--- src/rtl/atm_session_driver_if.sv ---
// Command/response port of the ATM session driver.
// master = command source, slave = atm_session_driver.
interface atm_session_driver_if;
  logic       cmd_valid;
  logic       cmd_ready;
  logic [1:0] cmd_op;
  logic [5:0] cmd_amount;
  logic [3:0] cmd_pin;
  logic       rsp_valid;
  logic [1:0] rsp_status;
  logic [7:0] rsp_balance;

  modport master (
    output cmd_valid, cmd_op, cmd_amount, cmd_pin,
    input  cmd_ready, rsp_valid, rsp_status, rsp_balance
  );

  modport slave (
    input  cmd_valid, cmd_op, cmd_amount, cmd_pin,
    output cmd_ready, rsp_valid, rsp_status, rsp_balance
  );
endinterface

--- src/rtl/atm_session_driver.sv ---
// Customer-side sequencer for MainModule: turns withdraw/deposit/inquiry/exit
// commands into timed ATM front-panel steps and returns one response each.
module atm_session_driver #(
  parameter int unsigned HOLD_CYCLES = 2
) (
  input  logic                 clk,
  input  logic                 rst,
  atm_session_driver_if.slave  bus,
  output logic                 Insert_card,
  output logic                 Language_chosen,
  output logic [3:0]           Pin,
  output logic [1:0]           Operation,
  output logic [5:0]           Deposit_Amount,
  output logic [5:0]           WithDraw_Amount,
  output logic                 exit,
  output logic                 home_in,
  input  logic [7:0]           Check_balance,
  input  logic [7:0]           FinalBalance
);

  localparam int unsigned CNT_W = 4;
  localparam logic [CNT_W-1:0] CNT_LOAD = CNT_W'(HOLD_CYCLES - 1);

  localparam logic [1:0] OP_WD   = 2'd0;
  localparam logic [1:0] OP_DEP  = 2'd1;
  localparam logic [1:0] OP_INQ  = 2'd2;
  localparam logic [1:0] OP_EXIT = 2'd3;

  localparam logic [1:0] ST_OK       = 2'd0;
  localparam logic [1:0] ST_NOFUNDS  = 2'd1;
  localparam logic [1:0] ST_MISMATCH = 2'd2;
  localparam logic [1:0] ST_OVERFLOW = 2'd3;

  typedef enum logic [3:0] {
    S_IDLE, S_CARD, S_READY, S_SETUP, S_HOLD, S_SETTLE, S_HOME, S_EXIT, S_RESP
  } state_t;

  state_t           state_q;
  logic [CNT_W-1:0] cnt_q;
  logic             session_q;
  logic [1:0]       op_q;
  logic [5:0]       amt_q;
  logic [7:0]       pre_q;

  logic       cmd_ready_q, rsp_valid_q;
  logic [1:0] rsp_status_q;
  logic [7:0] rsp_balance_q;
  logic       card_q, lang_q, exit_q, home_q;
  logic [3:0] pin_q;
  logic [1:0] oper_q;
  logic [5:0] dep_q, wd_q;

  logic       accept;
  logic       wd_short;
  logic       dep_ovf;
  logic [7:0] exp_bal;

  assign accept   = bus.cmd_valid & cmd_ready_q;
  assign wd_short = {2'b00, amt_q} > Check_balance;
  assign dep_ovf  = (9'(Check_balance) + 9'(amt_q)) > 9'd255;

  // Balance the ATM should report once the operation has settled.
  always_comb begin
    exp_bal = pre_q;
    case (op_q)
      OP_WD:   exp_bal = pre_q - 8'(amt_q);
      OP_DEP:  exp_bal = pre_q + 8'(amt_q);
      default: exp_bal = pre_q;
    endcase
  end

  always_ff @(posedge clk or posedge rst) begin
    if (rst) begin
      state_q       <= S_IDLE;
      cnt_q         <= '0;
      session_q     <= 1'b0;
      op_q          <= OP_INQ;
      amt_q         <= '0;
      pre_q         <= '0;
      cmd_ready_q   <= 1'b0;
      rsp_valid_q   <= 1'b0;
      rsp_status_q  <= ST_OK;
      rsp_balance_q <= '0;
      card_q        <= 1'b0;
      lang_q        <= 1'b0;
      pin_q         <= '0;
      oper_q        <= OP_INQ;
      dep_q         <= '0;
      wd_q          <= '0;
      exit_q        <= 1'b0;
      home_q        <= 1'b0;
    end else begin
      rsp_valid_q <= 1'b0;
      home_q      <= 1'b0;
      case (state_q)
        S_IDLE, S_READY: begin
          cmd_ready_q <= 1'b1;
          if (accept) begin
            cmd_ready_q <= 1'b0;
            op_q        <= bus.cmd_op;
            amt_q       <= bus.cmd_amount;
            if (bus.cmd_op == OP_EXIT) begin
              if (state_q == S_READY) begin
                state_q <= S_EXIT;
                cnt_q   <= CNT_LOAD;
                oper_q  <= OP_EXIT;
                exit_q  <= 1'b1;
              end else begin
                state_q       <= S_RESP;
                rsp_valid_q   <= 1'b1;
                rsp_status_q  <= ST_OK;
                rsp_balance_q <= '0;
              end
            end else if (state_q == S_READY) begin
              state_q <= S_SETUP;
            end else begin
              // Opening a session: PIN is sent only here.
              state_q   <= S_CARD;
              cnt_q     <= CNT_LOAD;
              session_q <= 1'b1;
              card_q    <= 1'b1;
              lang_q    <= 1'b1;
              pin_q     <= bus.cmd_pin;
            end
          end
        end
        S_CARD: begin
          if (cnt_q == '0) state_q <= S_SETUP;
          else             cnt_q   <= cnt_q - 1'b1;
        end
        S_SETUP: begin
          pre_q <= Check_balance;
          if ((op_q == OP_WD && wd_short) || (op_q == OP_DEP && dep_ovf)) begin
            state_q <= S_HOME;
            home_q  <= 1'b1;
          end else begin
            state_q <= S_HOLD;
            cnt_q   <= CNT_LOAD;
            oper_q  <= op_q;
            wd_q    <= (op_q == OP_WD)  ? amt_q : 6'd0;
            dep_q   <= (op_q == OP_DEP) ? amt_q : 6'd0;
          end
        end
        S_HOLD: begin
          if (cnt_q == '0) begin
            state_q <= S_SETTLE;
            cnt_q   <= CNT_LOAD;
          end else begin
            cnt_q <= cnt_q - 1'b1;
          end
        end
        S_SETTLE: begin
          if (cnt_q == '0) begin
            state_q       <= S_RESP;
            rsp_valid_q   <= 1'b1;
            rsp_balance_q <= FinalBalance;
            rsp_status_q  <= (FinalBalance == exp_bal) ? ST_OK : ST_MISMATCH;
            oper_q        <= OP_INQ;
            wd_q          <= '0;
            dep_q         <= '0;
          end else begin
            cnt_q <= cnt_q - 1'b1;
          end
        end
        S_HOME: begin
          state_q       <= S_RESP;
          rsp_valid_q   <= 1'b1;
          rsp_status_q  <= (op_q == OP_WD) ? ST_NOFUNDS : ST_OVERFLOW;
          rsp_balance_q <= pre_q;
        end
        S_EXIT: begin
          if (cnt_q == '0) begin
            state_q       <= S_RESP;
            rsp_valid_q   <= 1'b1;
            rsp_status_q  <= ST_OK;
            rsp_balance_q <= Check_balance;
            oper_q        <= OP_INQ;
            exit_q        <= 1'b0;
            card_q        <= 1'b0;
            lang_q        <= 1'b0;
            pin_q         <= '0;
            session_q     <= 1'b0;
          end else begin
            cnt_q <= cnt_q - 1'b1;
          end
        end
        S_RESP: begin
          state_q     <= session_q ? S_READY : S_IDLE;
          cmd_ready_q <= 1'b1;
        end
        default: state_q <= S_IDLE;
      endcase
    end
  end

  assign bus.cmd_ready   = cmd_ready_q;
  assign bus.rsp_valid   = rsp_valid_q;
  assign bus.rsp_status  = rsp_status_q;
  assign bus.rsp_balance = rsp_balance_q;

  assign Insert_card     = card_q;
  assign Language_chosen = lang_q;
  assign Pin             = pin_q;
  assign Operation       = oper_q;
  assign Deposit_Amount  = dep_q;
  assign WithDraw_Amount = wd_q;
  assign exit            = exit_q;
  assign home_in         = home_q;

endmodule

--- src/flat_wrapper.sv ---
// flat-port wrapper written by rule: the top's interface ports become plain ports
module atm_session_driver_flat 
#(
  parameter int unsigned HOLD_CYCLES = 2
)
  (clk, rst, Insert_card, Language_chosen, Pin, Operation, Deposit_Amount, WithDraw_Amount, exit, home_in, Check_balance, FinalBalance, bus_cmd_valid, bus_cmd_op, bus_cmd_amount, bus_cmd_pin, bus_cmd_ready, bus_rsp_valid, bus_rsp_status, bus_rsp_balance);
  atm_session_driver_if bus_i ();
  input  logic clk;
  input  logic rst;
  output logic Insert_card;
  output logic Language_chosen;
  output logic [3:0] Pin;
  output logic [1:0] Operation;
  output logic [5:0] Deposit_Amount;
  output logic [5:0] WithDraw_Amount;
  output logic exit;
  output logic home_in;
  input  logic [7:0] Check_balance;
  input  logic [7:0] FinalBalance;
  input wire logic [$bits(bus_i.cmd_valid)-1:0] bus_cmd_valid;
  input wire logic [$bits(bus_i.cmd_op)-1:0] bus_cmd_op;
  input wire logic [$bits(bus_i.cmd_amount)-1:0] bus_cmd_amount;
  input wire logic [$bits(bus_i.cmd_pin)-1:0] bus_cmd_pin;
  output wire logic [$bits(bus_i.cmd_ready)-1:0] bus_cmd_ready;
  output wire logic [$bits(bus_i.rsp_valid)-1:0] bus_rsp_valid;
  output wire logic [$bits(bus_i.rsp_status)-1:0] bus_rsp_status;
  output wire logic [$bits(bus_i.rsp_balance)-1:0] bus_rsp_balance;
  assign bus_i.cmd_valid = bus_cmd_valid;
  assign bus_i.cmd_op = bus_cmd_op;
  assign bus_i.cmd_amount = bus_cmd_amount;
  assign bus_i.cmd_pin = bus_cmd_pin;
  assign bus_cmd_ready = bus_i.cmd_ready;
  assign bus_rsp_valid = bus_i.rsp_valid;
  assign bus_rsp_status = bus_i.rsp_status;
  assign bus_rsp_balance = bus_i.rsp_balance;
  atm_session_driver #(.HOLD_CYCLES(HOLD_CYCLES)) u_core (.clk(clk), .rst(rst), .bus(bus_i), .Insert_card(Insert_card), .Language_chosen(Language_chosen), .Pin(Pin), .Operation(Operation), .Deposit_Amount(Deposit_Amount), .WithDraw_Amount(WithDraw_Amount), .exit(exit), .home_in(home_in), .Check_balance(Check_balance), .FinalBalance(FinalBalance));
endmodule
--- config.mk ---
export PLATFORM = ihp-sg13g2
export DESIGN_NAME = atm_session_driver_flat
export DESIGN_NICKNAME = d
export VERILOG_FILES = /design/src/rtl/atm_session_driver_if.sv /design/src/rtl/atm_session_driver.sv /design/src/flat_wrapper.sv
export SDC_FILE = /design/constraint.sdc
export NUM_CORES = 1
export LEC_CHECK = 0
export BUFFER_PORTS_ARGS = -buffer_cell sg13g2_buf_2
export CELL_PAD_IN_SITES_DETAIL_PLACEMENT = 0
export CELL_PAD_IN_SITES_GLOBAL_PLACEMENT = 1
export CORE_ASPECT_RATIO = 0.7
export CORE_MARGIN = 25
export CORE_UTILIZATION = 39
export CTS_CLUSTER_DIAMETER = 100
export DETAILED_ROUTE_END_ITERATION = 16
export PLACE_DENSITY_LB_ADDON = 0.1
export RECOVER_POWER = 50
export SYNTH_ARGS = -nofsm -noshare
export SYNTH_HDL_FRONTEND = slang
export SYNTH_SLANG_ARGS = --single-unit
--- constraint.sdc ---
create_clock -name clk -period 2.2 [get_ports clk]
set_input_delay 0.44 -clock clk [delete_from_list [all_inputs] [get_ports clk]]
set_output_delay 0.44 -clock clk [all_outputs]
set_load 0.02 [all_outputs]
After elaboration in Yosys (flattened, before gate mapping):

Cells that the tools add are included.

* memories: 0
* output and inout bits: 34
* input bits: 31
* RAM bits: 0
* memory bits (read-only): 0
* flip-flop bits (word level): 57
* latch bits: 0

* $lt $le $gt $ge: 2
* reductions and logical operators: 23
* shift operators: 0
* $add $sub $neg: 4
* divide/modulo/power cells: 0
* multiply operators: 0
* multiplexer cells: 69
* equal/unequal tests: 25
* bitwise operators: 1

Operator list (number)
* two-way mux 4 bit: 17
* two-way mux 8 bit: 5
* case mux 8 bit (4 select lines): 1
* two-way mux 2 bit: 15
* two-way mux 6 bit: 5
* case mux 4 bit (7 select lines): 1
* case mux 6 bit (2 select lines): 2
* AND reduction 6 bit: 3
* equality test 4 x 3 -> 1 bit, second input constant: 4
* != test 2 x 1 -> 1 bit, second input constant: 8
* case mux 4 bit (4 select lines): 1
* case mux 8 bit (2 select lines): 1
* two-way mux 1 bit: 14
* AND reduction 5 bit: 2
* adder 8 x 6 -> 9 bit: 1
* > comparator 9 x 8 -> 1 bit, second input constant: 1
* adder 8 x 6 -> 8 bit: 1
* equality test 4 x 2 -> 1 bit, second input constant: 2
* equality test 8 bit: 1
* > comparator 6 x 8 -> 1 bit: 1
* logical NOT 4 bit: 2
* != test 2 bit, second input constant: 4
* case mux 2 bit (4 select lines): 1
* case mux 4 bit (2 select lines): 1
* other kinds (23): 30

Logic depth before layout (Yosys ltp):

Gate-level depths: netlist of run 1.

* depth in word-level cells: 6
* gate-level depth with buffers: 14

Worst setup path after synthesis of run 1:

No wires, ideal clock.

* path kind: register to register
* start point: reg u_core.amt_q[3]
* end point: reg u_core.rsp_status_q[1] (netlist: u_core.bus.rsp_status[1])
* clock period less this slack: 1696 ps
* required time: 2071 ps
* path slack: 504 ps
* data arrival time: 1567 ps
* cell stages (with the launch flop): 12
* library setup time: 129 ps
* path buffers: 1
* path through: dfrbpq_1 buf_16 or4_2 o21ai_1 xor2_1 nor2b_2 a21oi_2 nand4_1 mux2_1 xnor2_1 nor4_2 a22oi_1

* word-level cells in the longest chain between the ends: 6
* elaborated cells between the ends (all ways): 7
* those cells by class: add/sub: 2; eq/ne: 1; mux: 4

Ends and longest elaborated chain
* start, declared: line atm_session_driver.sv:42 `logic [5:0] amt_q;`
* start signal, assigned: line atm_session_driver.sv:101 `amt_q <= bus.cmd_amount;`
* adder 8 x 6 -> 8 bit or subtractor 8 x 6 -> 8 bit (tied branches): line atm_session_driver.sv:67, atm_session_driver.sv:66
* case mux 8 bit (2 select lines) *: line atm_session_driver.sv:65 `case (op_q)`
* equality test 8 bit *: line atm_session_driver.sv:157 `rsp_status_q <= (FinalBalance == exp_bal) ? ST_OK : ST_MISMATCH;`
* two-way mux 2 bit *: line atm_session_driver.sv:157
* two-way mux 2 bit *: line atm_session_driver.sv:153 `if (cnt_q == '0) begin`
* case mux 2 bit (4 select lines) *: line atm_session_driver.sv:95 `case (state_q)`
* end signal, assigned: line atm_session_driver.sv:157
* end signal, assigned: line atm_session_driver.sv:168 `rsp_status_q <= (op_q == OP_WD) ? ST_NOFUNDS : ST_OVERFLOW;`
* end, declared: line atm_session_driver.sv:46 `logic [1:0] rsp_status_q;`

Every way passes the cells marked *; elsewhere a longest branch is shown, timed or not. The select of a mux whose other input is x is not followed.
A chain may end at the register's enable or synchronous reset.

Worst setup path in the final report of run 1:

* start point: reg u_core.amt_q[1]
* end point: reg u_core.rsp_status_q[1] (netlist: u_core.bus.rsp_status[1])

Same word-level chain as after synthesis.

==> results of run 1 <==
[power breakdown]
group / total [mW] / internal (mW) / switching (mW)
registers: 2.27 / 2.00 / 0.267
clock network: 1.51 / 1.10 / 0.417
logic: 2.40 / 1.01 / 1.39
total: 6.18 / 4.10 / 2.07
[cell type report]
| cell class | instances | share of cell area, % |
|---|---|---|
| inverters | 21 | 1.442 |
| flip-flops and latches | 57 | 35.23 |
| multi-input cells | 321 | 42.34 |
| clock inverters | 7 | 0.4807 |
| repair buffers | 110 | 11.06 |
| clock buffers | 17 | 9.453 |
[metrics by stage]
stage | area, um^2 | total power, mW | hold slack [ns] | std cells | utilization, %
floorplan | 6835 | 4.280 | 0.2625 | 435 | -
global placement | 7178 | 4.704 | 0.2703 | 508 | 43.07
detailed placement | 7178 | 4.709 | 0.2750 | 508 | 43.07
CTS | 7965 | 6.256 | 0.2834 | 532 | 47.80
global route | 7927 | 6.593 | 0.2972 | 533 | 47.57
finish | 7927 | 6.180 | 0.2798 | 533 | 47.57
[cells by family after synthesis]
family                    count (synthesis)  synth area share (%)
AOI/OAI and AO/OA                       106                 15.57
xor gates and xnor gates                 30                 6.372
buffers and inverters                    57                 10.04
DFF                                      57                 40.86
muxes                                    31                 8.230
and+or+nand+nor                         154                 18.93
[worst min-delay path, delay by kind of cell, from the launching register on]
| kind | cells | cell delay [ns] |
|---|---|---|
| compound gates | 1 | 0.04 |
| simple gates | 1 | 0.04 |
| flops | 1 | 0.17 |
[path summary, 6_finish.rpt]
kind / from / endpoint / slack (ns) / cells after the start
min in group asynchronous: rst / u_core.pre_q[7] / 0.56 / 2
max in group asynchronous: rst / u_core.bus.rsp_balance[1] / 1.09 / 4
max reg2reg: u_core.amt_q[1] / u_core.bus.rsp_status[1] / 0.26 / 11
max: u_core.amt_q[1] / u_core.bus.rsp_status[1] / 0.26 / 11
min reg2reg: u_core.Deposit_Amount[4] / u_core.Deposit_Amount[4] / 0.28 / 2
min: u_core.Deposit_Amount[4] / u_core.Deposit_Amount[4] / 0.28 / 2
[sequential cells by signal (all words and copies together), names as in the netlist]
name,flops
u_core.bus.rsp_balance,8
u_core.pre_q,8
u_core.Deposit_Amount,6
u_core.WithDraw_Amount,6
u_core.amt_q,6
u_core.Pin,4
u_core.cnt_q,4
u_core.state_q,4
u_core.Operation,2
u_core.bus.rsp_status,2
u_core.op_q,2
u_core.bus.cmd_ready,1
u_core.bus.rsp_valid,1
u_core.exit,1
u_core.home_in,1
u_core.session_q,1
[per-layer routing]
layer   part of all wire, %  up-vias  GRT usage [%]
Metal1                    -     1722              -
Metal2                   44     1479          12.91
Metal4                 0.56        0              0
Metal3                   56       31          13.27
Metal5                    0        -              0
[layout by cell type (no fill, tap or decap), types with 4 or more instances in the layout]
master / count
buf_1: 67
nand2_1: 58
dfrbpq_1: 57
o21ai_1: 47
buf_2: 43
nor2_1: 36
mux2_1: 31
inv_1: 28
a21oi_1: 25
xnor2_1: 21
a22oi_1: 20
buf_16: 16
nor3_1: 12
nand2b_1: 9
xor2_1: 9
a221oi_1: 8
nand3_1: 7
and2_1: 5
a21o_1: 5
nand4_1: 5
nor4_1: 4
nor2b_1: 4
[what timing repair did]
item,4_1_cts,5_1_grt
hold endpoints to repair,0,0
setup endpoints to repair,0,1
setup buffers,0,1
==> impl_metrics.yaml, run 1 <==
worst_setup_path:
  cp_num_buf_inv: 1
  cp.arrival_ns: 2.11
  crit_path_max_fanout: 8
  critPathTopFamily: "compound AO/OA/AOI/OAI gates"
  endpoint_kind: "flip-flop"
  critPathKind: "reg -> reg"
  startpoint_type: "flip-flop"
  cp_cell_sequence: "buf_1 -> nand2_1 -> a21o_1 -> a221oi_1 -> o21ai_1 -> nand4_1 -> nand4_1 -> mux2_1 -> xnor2_1 -> nor4_2 -> a22oi_1"
  max_stage_delay_ns: 0.25
  crit_top_cell: "nand4_1"
  required_ns: 2.37
  slowest_stage: "dfrbpq_1"
clocking:
  cts_resized: 0
  clkTransAtPathRegs_ns: 0.03
  cts_tree: "built"
  clkLatencyLatePin_ns: 0.29
  cts_max_path_buffers: 2
  clock_sinks: 57
  clockRootBuffer: "buf_8"
  cts_hold_buf: 0
  htreeDepth: 4
  cts_buffers: 17
sta:
  clock_skew_ns: 0.008373
  period_share_pct: 88.22
  setup-tns-final_ns: 0
  max_freq_mhz: 515.3
  finalWorstSetupSlack_ns: 0.2592
  period_needed_ns: 1.941
  rsz0062_at_grt: "false"
  maxSlewViolCount: 0
  hold_viol_final: 0
  drv_fanout: 1
  relSlewSlack_pct: 86.24
  final-setup-viol-count: 0
  worst_pin_slew_ns: 0.3451
route:
  drtIter0Drc: 112
  metal4_length_um: 88
  avgViaCountPerCell: 6.064
  wire_per_inst_um: 29.50
  ant_nets: 0
  first_pass_iters: 4
  wl_metal2_um: 6904
  dr_total_vias: 3232
  wirelength_um: 15730
  route.detailed.drc: 0
  metal3WireLength_um: 8732
floorplan:
  die_x_um: 208.2
  std_cell_rows: 28
  initial_core_util_pct: 41.02
  dieArea_mm2: 0.03347
  taps: 0
  ios: 65
  die_h_um: 160.8
  core_area_mm2: 0.01666
synth:
  synthTopCellsByCount: "58 x nand2_1, 57 x dfrbpq_1, 47 x o21ai_1"
  seq_area_frac_synth_pct: 40.86
  synth.net_count: 466
  yosysTopAreaCellShare_pct: 40.86
  netlist-cell-type-count: 35
  yosysTopAreaCell: "dfrbpq_1"
  synth_most_common_cell: "nand2_1"
  ys_ff_latch: 57
  syn_inst: 435
  yosys_warnings: 1
  synth_area_mm2: 0.006835
  syn_area_per_cell_um2: 15.71
  ys.flop_type: "dfrbpq_1"
  synthTopCellsByArea: "dfrbpq_1 41%, mux2_1 8.2%, o21ai_1 6.2%, nand2_1 6.2%, xnor2_1 4.5%"
place:
  io_buffers: 64
  place_ws_ns: 0.1255
  dpl.hpwl_um: 12750
  place.gp.congestion: 0.4901
power_and_ir_drop:
  power_density_mw_per_mm2: 779.6
  ir_drop_uv: 46950
  p_leak_nw: 580.2
final_layout:
  diodes: 0
  fillCellCount: 1057
  multi_input_area_mm2: 0.003357
  nets: 559
  area_growth_pct: 15.98
  ff_latch_area_mm2: 0.002792
  final_layout_size_suffix_gt1_share_pct: 12.57
job:
  cap_violations: 0
min_path:
  hold_class: "reg -> reg"
outcome:
  violations: "fanout limit"
  outcome: "finished, violations left"
global_routing:
  gr-usage-all-layers_pct: 6.575
  grt_pass1_wl_um: 24770
  grt_start_max_net_pins: 17
  grt-ovfl-total: 0
  grt_pass1_vias: 3657
  antenna_found_initial: 0
No activity file was read; power rests on OpenSTA's default activity.
==> run 2: changes to the inputs <==
==> constraint.sdc (replaced) <==
create_clock -name clk -period 2.2 [get_ports clk]
set_input_delay 0.22 -clock clk [delete_from_list [all_inputs] [get_ports clk]]
set_output_delay 0.22 -clock clk [all_outputs]
set_load 0.02 [all_outputs]
==> impl_metrics.yaml, run 2 (synthesis gave the netlist of run 1 again) <==
floorplan:
  die_x_um: 208.2
  taps: 0
  core_area_mm2: 0.01666
  dieArea_mm2: 0.03347
  die_h_um: 160.8
  std_cell_rows: 28
  initial_core_util_pct: 41.02
  ios: 65
outcome:
  outcome: "finished, violations left"
  violations: "fanout limit"
route:
  wire_per_inst_um: 28.47
  drtIter0Drc: 194
  ant_nets: 0
  dr_total_vias: 3268
  route.detailed.drc: 0
  avgViaCountPerCell: 6.131
  wirelength_um: 15170
  first_pass_iters: 5
global_routing:
  grt_pass1_vias: 3577
  grt_start_max_net_pins: 17
  grt_pass1_wl_um: 23420
  antenna_found_initial: 0
  gr-usage-all-layers_pct: 6.255
  grt-ovfl-total: 0
worst_setup_path:
  cp_cell_sequence: "buf_1 -> nor2b_1 -> a221oi_1 -> nor3_1 -> o21ai_1 -> o21ai_1 -> a221oi_1 -> nor2_1 -> a22oi_1 -> buf_8 -> nand2_1 -> o21ai_1"
  r2r_start: "u_core.amt_q[0]"
  critPathKind: "reg -> reg"
  r2r_cells: 12
  startpoint_type: "flip-flop"
  crit_top_cell: "o21ai_1"
  slowest_stage: "a22oi_1"
  reg2reg_to: "u_core.WithDraw_Amount[0]"
  max_stage_delay_ns: 0.39
  endpoint_kind: "flip-flop"
  ff2ff_setup_slack_ns: 0.24
  required_ns: 2.36
  cp_num_buf_inv: 2
  crit_path_max_fanout: 8
  critPathTopFamily: "compound AO/OA/AOI/OAI gates"
  cp.arrival_ns: 2.12
clocking:
  clockRootBuffer: "buf_8"
  clkTransAtPathRegs_ns: 0.03
  postCtsSetupBuffers: 0
  clkLatencyLatePin_ns: 0.30
  cts_max_path_buffers: 2
  cts_buffers: 17
  htreeDepth: 4
  clock_sinks: 57
  cts_hold_buf: 0
  cts_resized: 0
  cts_tree: "built"
sta:
  relSlewSlack_pct: 82.11
  drv_fanout: 1
  setup-tns-final_ns: 0
  period_needed_ns: 1.964
  max_freq_mhz: 509.1
  maxSlewViolCount: 0
  period_share_pct: 89.29
  rsz0062_at_grt: "false"
  clock_skew_ns: 0.009476
  final-setup-viol-count: 0
  hold_viol_final: 0
  worst_pin_slew_ns: 0.4486
final_layout:
  final_common_cell: "buf_1"
  final_cell_area_mm2: 0.007974
  diodes: 0
  final_layout_size_suffix_gt1_share_pct: 12.95
  area_growth_pct: 16.67
  nets: 559
  final_cell_mix: "65 x buf_1, 58 x nand2_1, 57 x dfrbpq_1"
min_path:
  hold_class: "in -> reg"
  min_to: "u_core.Pin[2]"
  hold_depth: 3
  worstHoldStart: "bus_cmd_pin[2]"
power_and_ir_drop:
  ir_drop_uv: 5239
  power_density_mw_per_mm2: 776.2
  p_leak_nw: 586.8
place:
  io_buffers: 64
  place.gp.congestion: 0.4852
  dpl.hpwl_um: 12380
  postPlaceCellArea_mm2: 0.007232
job:
  cap_violations: 0
[run 2: cell type report]
type	count	area, um^2
fill	1011	8689
inverter	21	114.3
clock buffer	17	749.3
multi-input combinational	321	3357
sequential	57	2792
clock inverter	7	38.10
timing repair buffer	110	923.5
[run 2: how the worst max path moves through the flow]
stage	startpoint	end	cells after the start
3_5_place_dp	Check_balance[1]	u_core.WithDraw_Amount[1]	12
4_1_cts	u_core.amt_q[2]	u_core.WithDraw_Amount[0]	11
5_1_grt	u_core.amt_q[0]	u_core.WithDraw_Amount[1]	12
6_report	u_core.amt_q[0]	u_core.WithDraw_Amount[0]	12
2_1_floorplan	u_core.amt_q[3]	u_core.bus.rsp_status[1]	11
3_3_place_gp	Check_balance[1]	u_core.WithDraw_Amount[0]	12
[run 2: worst reg2reg max path, stage delays in order, from the launching register on]
cell,delay (ns)
dfrbpq_1,0.25
buf_1,0.11
nor2b_1,0.04
a221oi_1,0.18
nor3_1,0.07
o21ai_1,0.14
o21ai_1,0.07
a221oi_1,0.15
nor2_1,0.14
a22oi_1,0.39
buf_8,0.19
nand2_1,0.06
o21ai_1,0.04
[run 2: stage by stage]
step | total power [mW] | util, % | worst slack, ns | std cells | hold slack [ns]
after global placement | 4.727 | 43.40 | 0.2135 | 509 | 0.2707
final | 6.189 | 47.86 | 0.2356 | 533 | 0.09390
after floorplan | 4.280 | - | 0.5040 | 435 | 0.2625
after global routing | 6.582 | 47.86 | 0.05445 | 533 | 0.06068
after detailed placement | 4.733 | 43.40 | 0.2048 | 509 | 0.2760
after CTS | 6.265 | 48.13 | 0.2300 | 533 | 0.07010
[run 2: routing by layer]
metal   GRT usage, %  wire [um]  vias up  part of all wire (%)
Metal1             -          -     1730                     -
Metal2         12.27       6706     1495                    44
Metal3         12.64       8336       43                    55
Metal4             0        130        0                  0.86
Metal5             0          0        -                     0
[run 2: where the power goes]
group,total [mW],switching [mW],internal (mW)
Combinational,2.43,1.38,1.04
Clock,1.51,0.411,1.10
Sequential,2.26,0.256,2.00
Total,6.19,2.05,4.14
==> run 3: changes to the inputs <==
--- a/config.mk
+++ b/config.mk
@@ -5,7 +5,8 @@
 export SDC_FILE = /design/constraint.sdc
 export NUM_CORES = 1
 export LEC_CHECK = 0
-export BUFFER_PORTS_ARGS = -buffer_cell sg13g2_buf_2
+export ABC_AREA = 1
+export BUFFER_PORTS_ARGS = -buffer_cell sg13g2_buf_4
 export CELL_PAD_IN_SITES_DETAIL_PLACEMENT = 0
 export CELL_PAD_IN_SITES_GLOBAL_PLACEMENT = 1
 export CORE_ASPECT_RATIO = 0.7
==> impl_metrics.yaml, run 3 <==
floorplan:
  ios: 65
  taps: 0
  initial_core_util_pct: 39.79
  std_cell_rows: 28
  core_area_mm2: 0.01616
  die_x_um: 203.5
  die_h_um: 157.4
  dieArea_mm2: 0.03203
route:
  wl_metal2_um: 6931
  dr_total_vias: 3292
  wire_per_inst_um: 25.94
  drtIter0Drc: 167
  metal3WireLength_um: 7528
  first_pass_iters: 4
  highest_layer: "Metal4"
  route.detailed.drc: 0
  ant_nets: 0
  metal4_length_um: 142
  avgViaCountPerCell: 5.847
  wirelength_um: 14600
sta:
  maxSlewViolCount: 0
  period_share_pct: 83.57
  period_needed_ns: 1.839
  final-setup-viol-count: 0
  drv_fanout: 1
  relSlewSlack_pct: 78.58
  rsz0062_at_grt: "false"
  worst_pin_slew_ns: 0.5371
  max_freq_mhz: 543.9
  hold_viol_final: 0
  setup-tns-final_ns: 0
  clock_skew_ns: 0.01371
worst_setup_path:
  reg2reg_to: "u_core.bus.rsp_status[1]"
  endpoint_kind: "flip-flop"
  crit_top_cell: "nand2_2"
  crit_path_max_fanout: 8
  required_ns: 2.37
  max_stage_delay_ns: 0.32
  r2r_cells: 20
  r2r_start: "u_core.amt_q[0]"
  ff2ff_setup_slack_ns: 0.36
  critPathLaunch: "u_core.amt_q[0]"
  cp.arrival_ns: 2.01
  critPathKind: "reg -> reg"
  startpoint_type: "flip-flop"
  slowest_stage: "dfrbpq_1"
  cp_cell_sequence: "inv_8 -> nand2_1 -> nand3_1 -> nand3_1 -> nand2_2 -> o21ai_1 -> nand2_2 -> nand2_1 -> nand2_2 -> nand2_2 -> nand2_2 -> nand2_2 -> nand2b_1 -> nand3_1 -> nand2_1 -> nand2_1 -> nand2_1 -> nand2_2 -> nand2_2 -> a21oi_2"
synth:
  synth_most_common_cell: "nand2_1"
  yosysTopAreaCell: "dfrbpq_1"
  yosys_warnings: 1
  seq_area_frac_synth_pct: 43.44
  synthTopCellsByArea: "dfrbpq_1 43%, nand2_1 11%, o21ai_1 7.9%, nand3_1 5.8%, inv_1 4.7%"
  synthTopCellsByCount: "95 x nand2_1, 57 x dfrbpq_1, 56 x inv_1, 56 x o21ai_1, 41 x nand3_1"
  yosysTopAreaCellShare_pct: 43.44
  ys_ff_latch: 57
  synth.net_count: 500
  syn_area_per_cell_um2: 13.71
  syn_inst: 469
  netlist-cell-type-count: 32
  synth_area_mm2: 0.006428
  ys.flop_type: "dfrbpq_1"
min_path:
  hold_class: "in -> reg"
  hold_depth: 3
  min_to: "u_core.amt_q[2]"
  worstHoldStart: "bus_cmd_amount[2]"
global_routing:
  grt_pass1_wl_um: 22760
  grt_pass1_vias: 3464
  grt-ovfl-total: 0
  grt_start_max_net_pins: 17
  gr-usage-all-layers_pct: 6.432
  antenna_found_initial: 0
clocking:
  cts_resized: 0
  clkLatencyLatePin_ns: 0.30
  cts_max_path_buffers: 2
  clockRootBuffer: "buf_8"
  htreeDepth: 4
  clkTransAtPathRegs_ns: 0.03
  cts_hold_buf: 0
  postCtsSetupBuffers: 0
  cts_tree: "built"
  cts_buffers: 17
  clock_sinks: 57
place:
  place.gp.congestion: 0.5145
  io_buffers: 64
  dpl.hpwl_um: 11690
power_and_ir_drop:
  ir_drop_uv: 10660
  p_leak_nw: 558.5
  power_density_mw_per_mm2: 769.7
final_layout:
  nets: 589
  final_layout_size_suffix_gt1_share_pct: 12.61
  diodes: 0
  area_growth_pct: 22.27
  fin_util_pct: 48.65
  final_cell_mix: "95 x nand2_1, 63 x inv_1, 57 x buf_1, 57 x dfrbpq_1, 56 x o21ai_1"
  final_common_cell: "nand2_1"
job:
  cap_violations: 0
outcome:
  violations: "fanout limit"
  outcome: "finished, violations left"
==> run 3: cell types whose count changed after synthesis, moves of 9 or more <==
| cell | previous run | this run |
|---|---|---|
| nand3_1 | 7 | 41 |
| xnor2_1 | 21 | 10 |
| o21ai_1 | 47 | 56 |
| a22oi_1 | 20 | 10 |
| inv_1 | 21 | 56 |
| nand2_2 | 1 | 11 |
| xor2_1 | 9 | 0 |
| nand2_1 | 58 | 95 |
| mux2_1 | 31 | 10 |
==> run 3: stage by stage <==
step           worst slack (ns)  instance area, um^2  instances  power (mW)  hold WS [ns]
6_report                 0.3614                 7860        563       6.050       0.09681
3_3_place_gp             0.3921                 7312        539       4.688        0.2816
5_1_grt                  0.1379                 7860        563       6.466       0.07714
2_1_floorplan            0.6527                 6428        469       3.996        0.2764
4_1_cts                  0.3233                 8099        563       6.244       0.06946
3_5_place_dp             0.3708                 7312        539       4.703        0.2858
==> run 3: cells by family (layout without fill, tap and decap cells) <==
logic type | after synthesis | in the layout | synth area share [%]
AO/OA/AOI/OAI | 92 | 92 | 13.68
buffers and inverters | 78 | 172 | 9.117
XOR/XNOR | 10 | 10 | 2.258
multiplexers | 10 | 10 | 2.823
flip-flops | 57 | 57 | 43.44
AND/OR/NAND/NOR | 222 | 222 | 28.68
==> run 3: cell type report <==
class                      instances  area [um^2]
fill                            1004         8295
multi-input combinational        334         3050
sequential                        57         2792
timing repair buffer              88        863.7
clock buffer                      17        749.3
inverter                          60        366.5
clock inverter                     7        38.10
==> run 3: worst max-delay path by stage <==
stage                                           to  slack (ns)
after global routing      u_core.bus.rsp_status[1]        0.14
after CTS                 u_core.bus.rsp_status[1]        0.32
after detailed placement  u_core.bus.rsp_status[1]        0.37
after floorplan           u_core.bus.rsp_status[1]        0.65
after global placement    u_core.Deposit_Amount[1]        0.39
final                     u_core.bus.rsp_status[1]        0.36
==> run 3: worst max-delay path, delay by kind of cell (launching register included) <==
family	cells	cell delay, ns
simple gates	17	1.13
compound gates	2	0.19
flops	1	0.32
buf+inv	1	0.06
==> run 3: report_power, final <==
part	switching (mW)	internal, mW
registers	0.236	2.03
logic	1.42	0.848
clock network	0.417	1.10
==> run 3: metal layers <==
| layer | GRT usage, % | up-vias |
|---|---|---|
| Metal1 | - | 1760 |
| Metal2 | 14.27 | 1497 |
| Metal3 | 11.73 | 35 |
| Metal4 | 0 | 0 |
| Metal5 | 0 | - |
